File: src/rtl/gray_sync_decoder.sv
// Gray-code synchronizer and decoder.
// A Gray count from an unrelated clock domain passes through a flop chain.
// Each accepted change is then decoded to binary. The block reports the
// modular step from the previous accepted value, and it flags any change
// that moves more than one Gray bit at once.
module gray_sync_decoder #(
  parameter int WIDTH       = 4,
  parameter int SYNC_STAGES = 2
) (
  input  logic             clk,
  input  logic             rst_n,
  input  logic [WIDTH-1:0] gray_in,
  input  logic             err_clr,
  output logic [WIDTH-1:0] bin_out,
  output logic [WIDTH-1:0] delta,
  output logic             bin_valid,
  output logic             step_err,
  output logic             busy
);

  // The INIT counter only needs to reach SYNC_STAGES, which is its final value.
  localparam int             CNT_W    = $clog2(SYNC_STAGES + 1);
  localparam logic [CNT_W-1:0] CNT_LAST = CNT_W'(SYNC_STAGES);

  typedef enum logic {
    INIT,
    RUN
  } state_t;

  state_t           state;
  logic [CNT_W-1:0] init_cnt;
  logic [WIDTH-1:0] sync_q [SYNC_STAGES];
  logic [WIDTH-1:0] sync_gray;
  logic [WIDTH-1:0] prev_gray;
  logic [WIDTH-1:0] sync_bin;
  logic [WIDTH-1:0] prev_bin;
  logic [WIDTH-1:0] step_delta;
  logic             changed;
  logic             multi_flip;

  // Decode Gray to binary. Each binary bit is the running XOR of the Gray bits
  // from the MSB down to that bit.
  function automatic logic [WIDTH-1:0] gray_to_bin(input logic [WIDTH-1:0] g);
    logic [WIDTH-1:0] b;
    b[WIDTH-1] = g[WIDTH-1];
    for (int i = WIDTH - 2; i >= 0; i--) begin
      b[i] = b[i+1] ^ g[i];
    end
    return b;
  endfunction

  // A legal Gray step flips exactly one bit. This function reports whether
  // more than one bit differs.
  function automatic logic more_than_one(input logic [WIDTH-1:0] diff);
    int cnt;
    cnt = 0;
    for (int i = 0; i < WIDTH; i++) begin
      if (diff[i]) cnt++;
    end
    return (cnt > 1);
  endfunction

  // Synchronizer chain: stage 0 samples the asynchronous input directly.
  always_ff @(posedge clk) begin
    if (!rst_n) begin
      for (int i = 0; i < SYNC_STAGES; i++) begin
        sync_q[i] <= '0;
      end
    end else begin
      sync_q[0] <= gray_in;
      for (int i = 1; i < SYNC_STAGES; i++) begin
        sync_q[i] <= sync_q[i-1];
      end
    end
  end

  assign sync_gray = sync_q[SYNC_STAGES-1];

  // Derive the decoded values, the modular step and the step legality
  // from the synchronized code and the last accepted code.
  always_comb begin
    sync_bin   = gray_to_bin(sync_gray);
    prev_bin   = gray_to_bin(prev_gray);
    step_delta = sync_bin - prev_bin;
    changed    = (sync_gray != prev_gray);
    multi_flip = more_than_one(sync_gray ^ prev_gray);
  end

  // Control FSM. INIT waits until the synchronizer holds real data and then
  // seeds the reference code. RUN accepts each change and reports it.
  // Reset overrides everything. A new step error wins over err_clr.
  always_ff @(posedge clk) begin
    if (!rst_n) begin
      state     <= INIT;
      init_cnt  <= '0;
      prev_gray <= '0;
      bin_out   <= '0;
      delta     <= '0;
      bin_valid <= 1'b0;
      step_err  <= 1'b0;
      busy      <= 1'b1;
    end else begin
      bin_valid <= 1'b0;
      case (state)
        INIT: begin
          busy <= 1'b1;
          if (init_cnt == CNT_LAST) begin
            prev_gray <= sync_gray;
            bin_out   <= sync_bin;
            delta     <= '0;
            init_cnt  <= '0;
            busy      <= 1'b0;
            state     <= RUN;
          end else begin
            init_cnt <= init_cnt + 1'b1;
          end
        end
        RUN: begin
          busy <= 1'b0;
          if (changed) begin
            bin_out   <= sync_bin;
            delta     <= step_delta;
            bin_valid <= 1'b1;
            prev_gray <= sync_gray;
          end
        end
        default: begin
          state <= INIT;
          busy  <= 1'b1;
        end
      endcase

      if ((state == RUN) && changed && multi_flip) begin
        step_err <= 1'b1;
      end else if (err_clr) begin
        step_err <= 1'b0;
      end
    end
  end

endmodule

File: config.mk
export PLATFORM = ihp-sg13g2
export DESIGN_NAME = gray_sync_decoder
export DESIGN_NICKNAME = d
export VERILOG_FILES = /design/src/rtl/gray_sync_decoder.sv
export SDC_FILE = /design/constraint.sdc
export NUM_CORES = 1
export LEC_CHECK = 0
export BUFFER_PORTS_ARGS = -buffer_cell sg13g2_buf_2
export CORE_MARGIN = 18
export CORE_UTILIZATION = 53
export DETAILED_ROUTE_END_ITERATION = 10
export PLACE_DENSITY = 0.76
export SLEW_MARGIN = 0
export SYNTH_ARGS = -nofsm -noshare
export SYNTH_HDL_FRONTEND = slang
export SYNTH_SLANG_ARGS = --single-unit
export TNS_END_PERCENT = 5
File: constraint.sdc
create_clock -name clk -period 1.7 [get_ports clk]
set_input_delay 0.34 -clock clk [delete_from_list [all_inputs] [get_ports clk]]
set_output_delay 0.34 -clock clk [all_outputs]
set_load 0.02 [all_outputs]
==> results.md <==
- # resized after CTS: 0
- Internal power: 0.938 mW
- DRT antenna net count: 0
- Fin Setup TNS: 0 ns
- Layout Cells excl Fill: 207
- Syn Inst Count: 155
- Area of the multi-input gates: 0.00109 sq mm
- RePlAce Congestion: 0.493
- Initial antenna violation count: 0
- Hold-fix buffers, CTS: 0
- Core ar.: 0.00438 sq mm
- Post-layout nets: 213
- Post-route setup slack: 0.119 ns
- Avg Cell Area, Syn: 16.2 sq um
- Fraction of layout cells with a size suffix above 1: 0.116
- Clock share of power: 0.166
- CTS tree: done
- Unrepaired setup endpoints after global routing: no
- DPL Wire Length: 2.99 mm
- Yosys warnings: 1
- Pre-CTS setup slack: 0.134 ns
- Vias after detailed routing: 1,115
- Global-route wire length before repair: 6.65 mm
- Worst Max-Slew Pin Slew: 0.283 ns
- Starting DRC count in detailed routing: 75
- Max-cap viol count: 0
- Worst setup SP type: flop
- DIE WIDTH: 105 microns
- Power, Total: 1.17 mW
- Fill count: 224
- Slowest-stage cell, CP: dfrbpq_1
- Port bufs: 17
- Clk buf depth: 2
- Fin. Hold Viols: 0
- CP required: 1.77 ns
- Clock Latency Late Sink: 0.21 ns
- Crit Path Class: flop to flop
- Clk_skew: 0.00629 ns
- Final slew viol count: 0
- Register share of total power: 0.714
- Maximum VDD drop: 3.52 mV
- Num CTS Buffers: 5
- Drt wl/cell: 19.3 microns
- Power share of the combinational group: 0.120
- Post-synth cell types: 28
- Drt drc: 0
- N_diodes: 0
- I/O pin cnt: 18
- Placed Cells: 197
- Worst rel slew slack: 0.887
- Worst-path cell chain: buf_1 -> xor2_1 -> xnor2_1 -> a221oi_1 -> nand2_1 -> mux2_1 -> a221oi_1
- Critical Path AT: 1.65 ns
- Switching share of power: 0.197
- # setup viols final: 0
- Achievable Freq: 633 MHz
- Rows: 17
- Die Y: 105 microns
- Die area: 0.0110 sq mm
- Initial Utilization: 0.572
- Power Density: 409 mW/mm^2
- Leakage: 108 nW
- Routed WL: 4.00 mm
- Max-fanout violation count: 0
- Final Critical Period: 1.58 ns
- Synth Register Bits: 25
- Crit Path Max Fanout: 6
- Largest net degree at the start of global routing: 9
- GRT Total Usage: 0.0560
- Crit path buf inv count: 1
- Mapped Area: 0.00251 sq mm
- Critical Path End Type: flop
- Grt total ovfl: 0
- Top Family by Delay on Critical Path: compound AO/OA/AOI/OAI gates
- Min-delay worst type: flop to flop
- Routed vias/inst: 5.39
- Crit path top cell by count: a221oi_1
- Status: complete, no violations
- NetSw: 0.229 mW
- Sequential-to-total area share from yosys stat: 0.489
- Final period util: 0.930
- Utilization after layout: 0.652
- Worst-path clk slew: 0.08 ns
- CTS Root Buffer Type: buf_2
- Vias in the first global route: 1,130
- Well Taps: 0
- P&R area growth vs syn: 14.0%
- Drt pass-1 iters: 4
- CTS sink cnt: 25
- Sequential cell area: 0.00122 sq mm
- H-Tree Level Count: 2
- CP max stage delay: 0.26 ns
[power groups by stage]
stage                     Sequential, mW  Clock, mW  Combinational, mW
after floorplan                    0.853          0              0.100
after global placement             0.851          0              0.131
after detailed placement           0.852          0              0.135
after CTS                          0.834      0.202              0.136
after global routing               0.834      0.228              0.159
final                              0.834      0.194              0.140
[per-stage QoR]
step	hold WS, ns	instance area, sq um
6_report	0.264	2860
5_1_grt	0.244	2860
4_1_cts	0.264	2840
3_5_place_dp	0.252	2780
3_3_place_gp	0.250	2780
2_1_floorplan	0.249	2680
[synth_stat cells]
library cell / instances / share of area
a22oi_1: 2 / 0.0087
nor2b_1: 1 / 0.0036
nor2_1: 6 / 0.017
and2_1: 9 / 0.033
and4_1: 1 / 0.0058
buf_1: 5 / 0.014
nor4_1: 2 / 0.0087
xnor2_1: 10 / 0.058
nand2_1: 23 / 0.067
tiehi: 1 / 0.0029
or2_1: 1 / 0.0036
nand4_1: 5 / 0.022
mux2_1: 1 / 0.0072
nand3_1: 7 / 0.025
nand2b_1: 2 / 0.0072
buf_8: 1 / 0.0094
a21o_1: 5 / 0.025
buf_4: 1 / 0.0058
inv_2: 1 / 0.0029
nor3_1: 4 / 0.014
a221oi_1: 3 / 0.017
buf_16: 1 / 0.018
o21ai_1: 8 / 0.029
dfrbpq_1: 25 / 0.49
xor2_1: 4 / 0.023
a21oi_2: 1 / 0.0058
inv_1: 10 / 0.022
a21oi_1: 15 / 0.054
[layout make-up]
type	instances	area share
Multi-Input combinational cell	110	0.382
Inverter	11	0.0216
Sequential cell	25	0.429
Clock inverter	3	0.00572
Timing Repair Buffer	28	0.0820
Tie cell	25	0.0635
Clock buffer	5	0.0159
[registers in the layout (all words and copies together) (netlist names)]
register and flops:
state 1, sync_q 8, bin_valid 1, busy 1, delta 4, bin_out 4, init_cnt 2, prev_gray 3
step_err 1
[logic make-up after synthesis]
| kind of cell | share of synthesized area |
|---|---|
| other | 0.00290 |
| AO/OA/AOI/OAI | 0.140 |
| buffers and inverters | 0.0724 |
| XOR/XNOR | 0.0811 |
| AND/OR/NAND/NOR | 0.207 |
| multiplexers | 0.00724 |
| flip-flops | 0.489 |
[per-layer routing]
layer,vias up,wire length (microns),GRT usage
Metal5,-,36,0
Metal4,3,182,0.00312
Metal3,24,1680,0.0824
Metal2,466,2100,0.147
Metal1,622,-,-
[cells in the final DEF, fill, tap and decap left out, types with 2 or more instances in the layout]
cell / Yosys / routed
dfrbpq_1: 25 / 25
a21o_1: 5 / 5
xnor2_1: 10 / 10
nor4_1: 2 / 2
a21oi_1: 15 / 15
a221oi_1: 3 / 3
tiehi: 1 / 25
buf_2: 0 / 22
nand2b_1: 2 / 2
and2_1: 9 / 9
a22oi_1: 2 / 2
inv_1: 10 / 13
o21ai_1: 8 / 8
nand3_1: 7 / 7
nor2_1: 6 / 6
nand2_1: 23 / 23
nand4_1: 5 / 5
buf_1: 5 / 11
xor2_1: 4 / 4
nor3_1: 4 / 4
[path summary, 6_finish.rpt]
check,slack (ns),start,depth (start not counted),end
max,0.12,sync_q[0][6],7,delta[3]
min reg2reg,0.26,sync_q[0][2],1,sync_q[0][6]
max reg2reg,0.12,sync_q[0][6],7,delta[3]
min,0.26,sync_q[0][2],1,sync_q[0][6]
[what timing repair did]
item	CTS	global route
setup buffers	0	2
setup endpoints to repair	0	2
hold endpoints to repair	0	0
No activity file was read; power rests on OpenSTA's default activity.
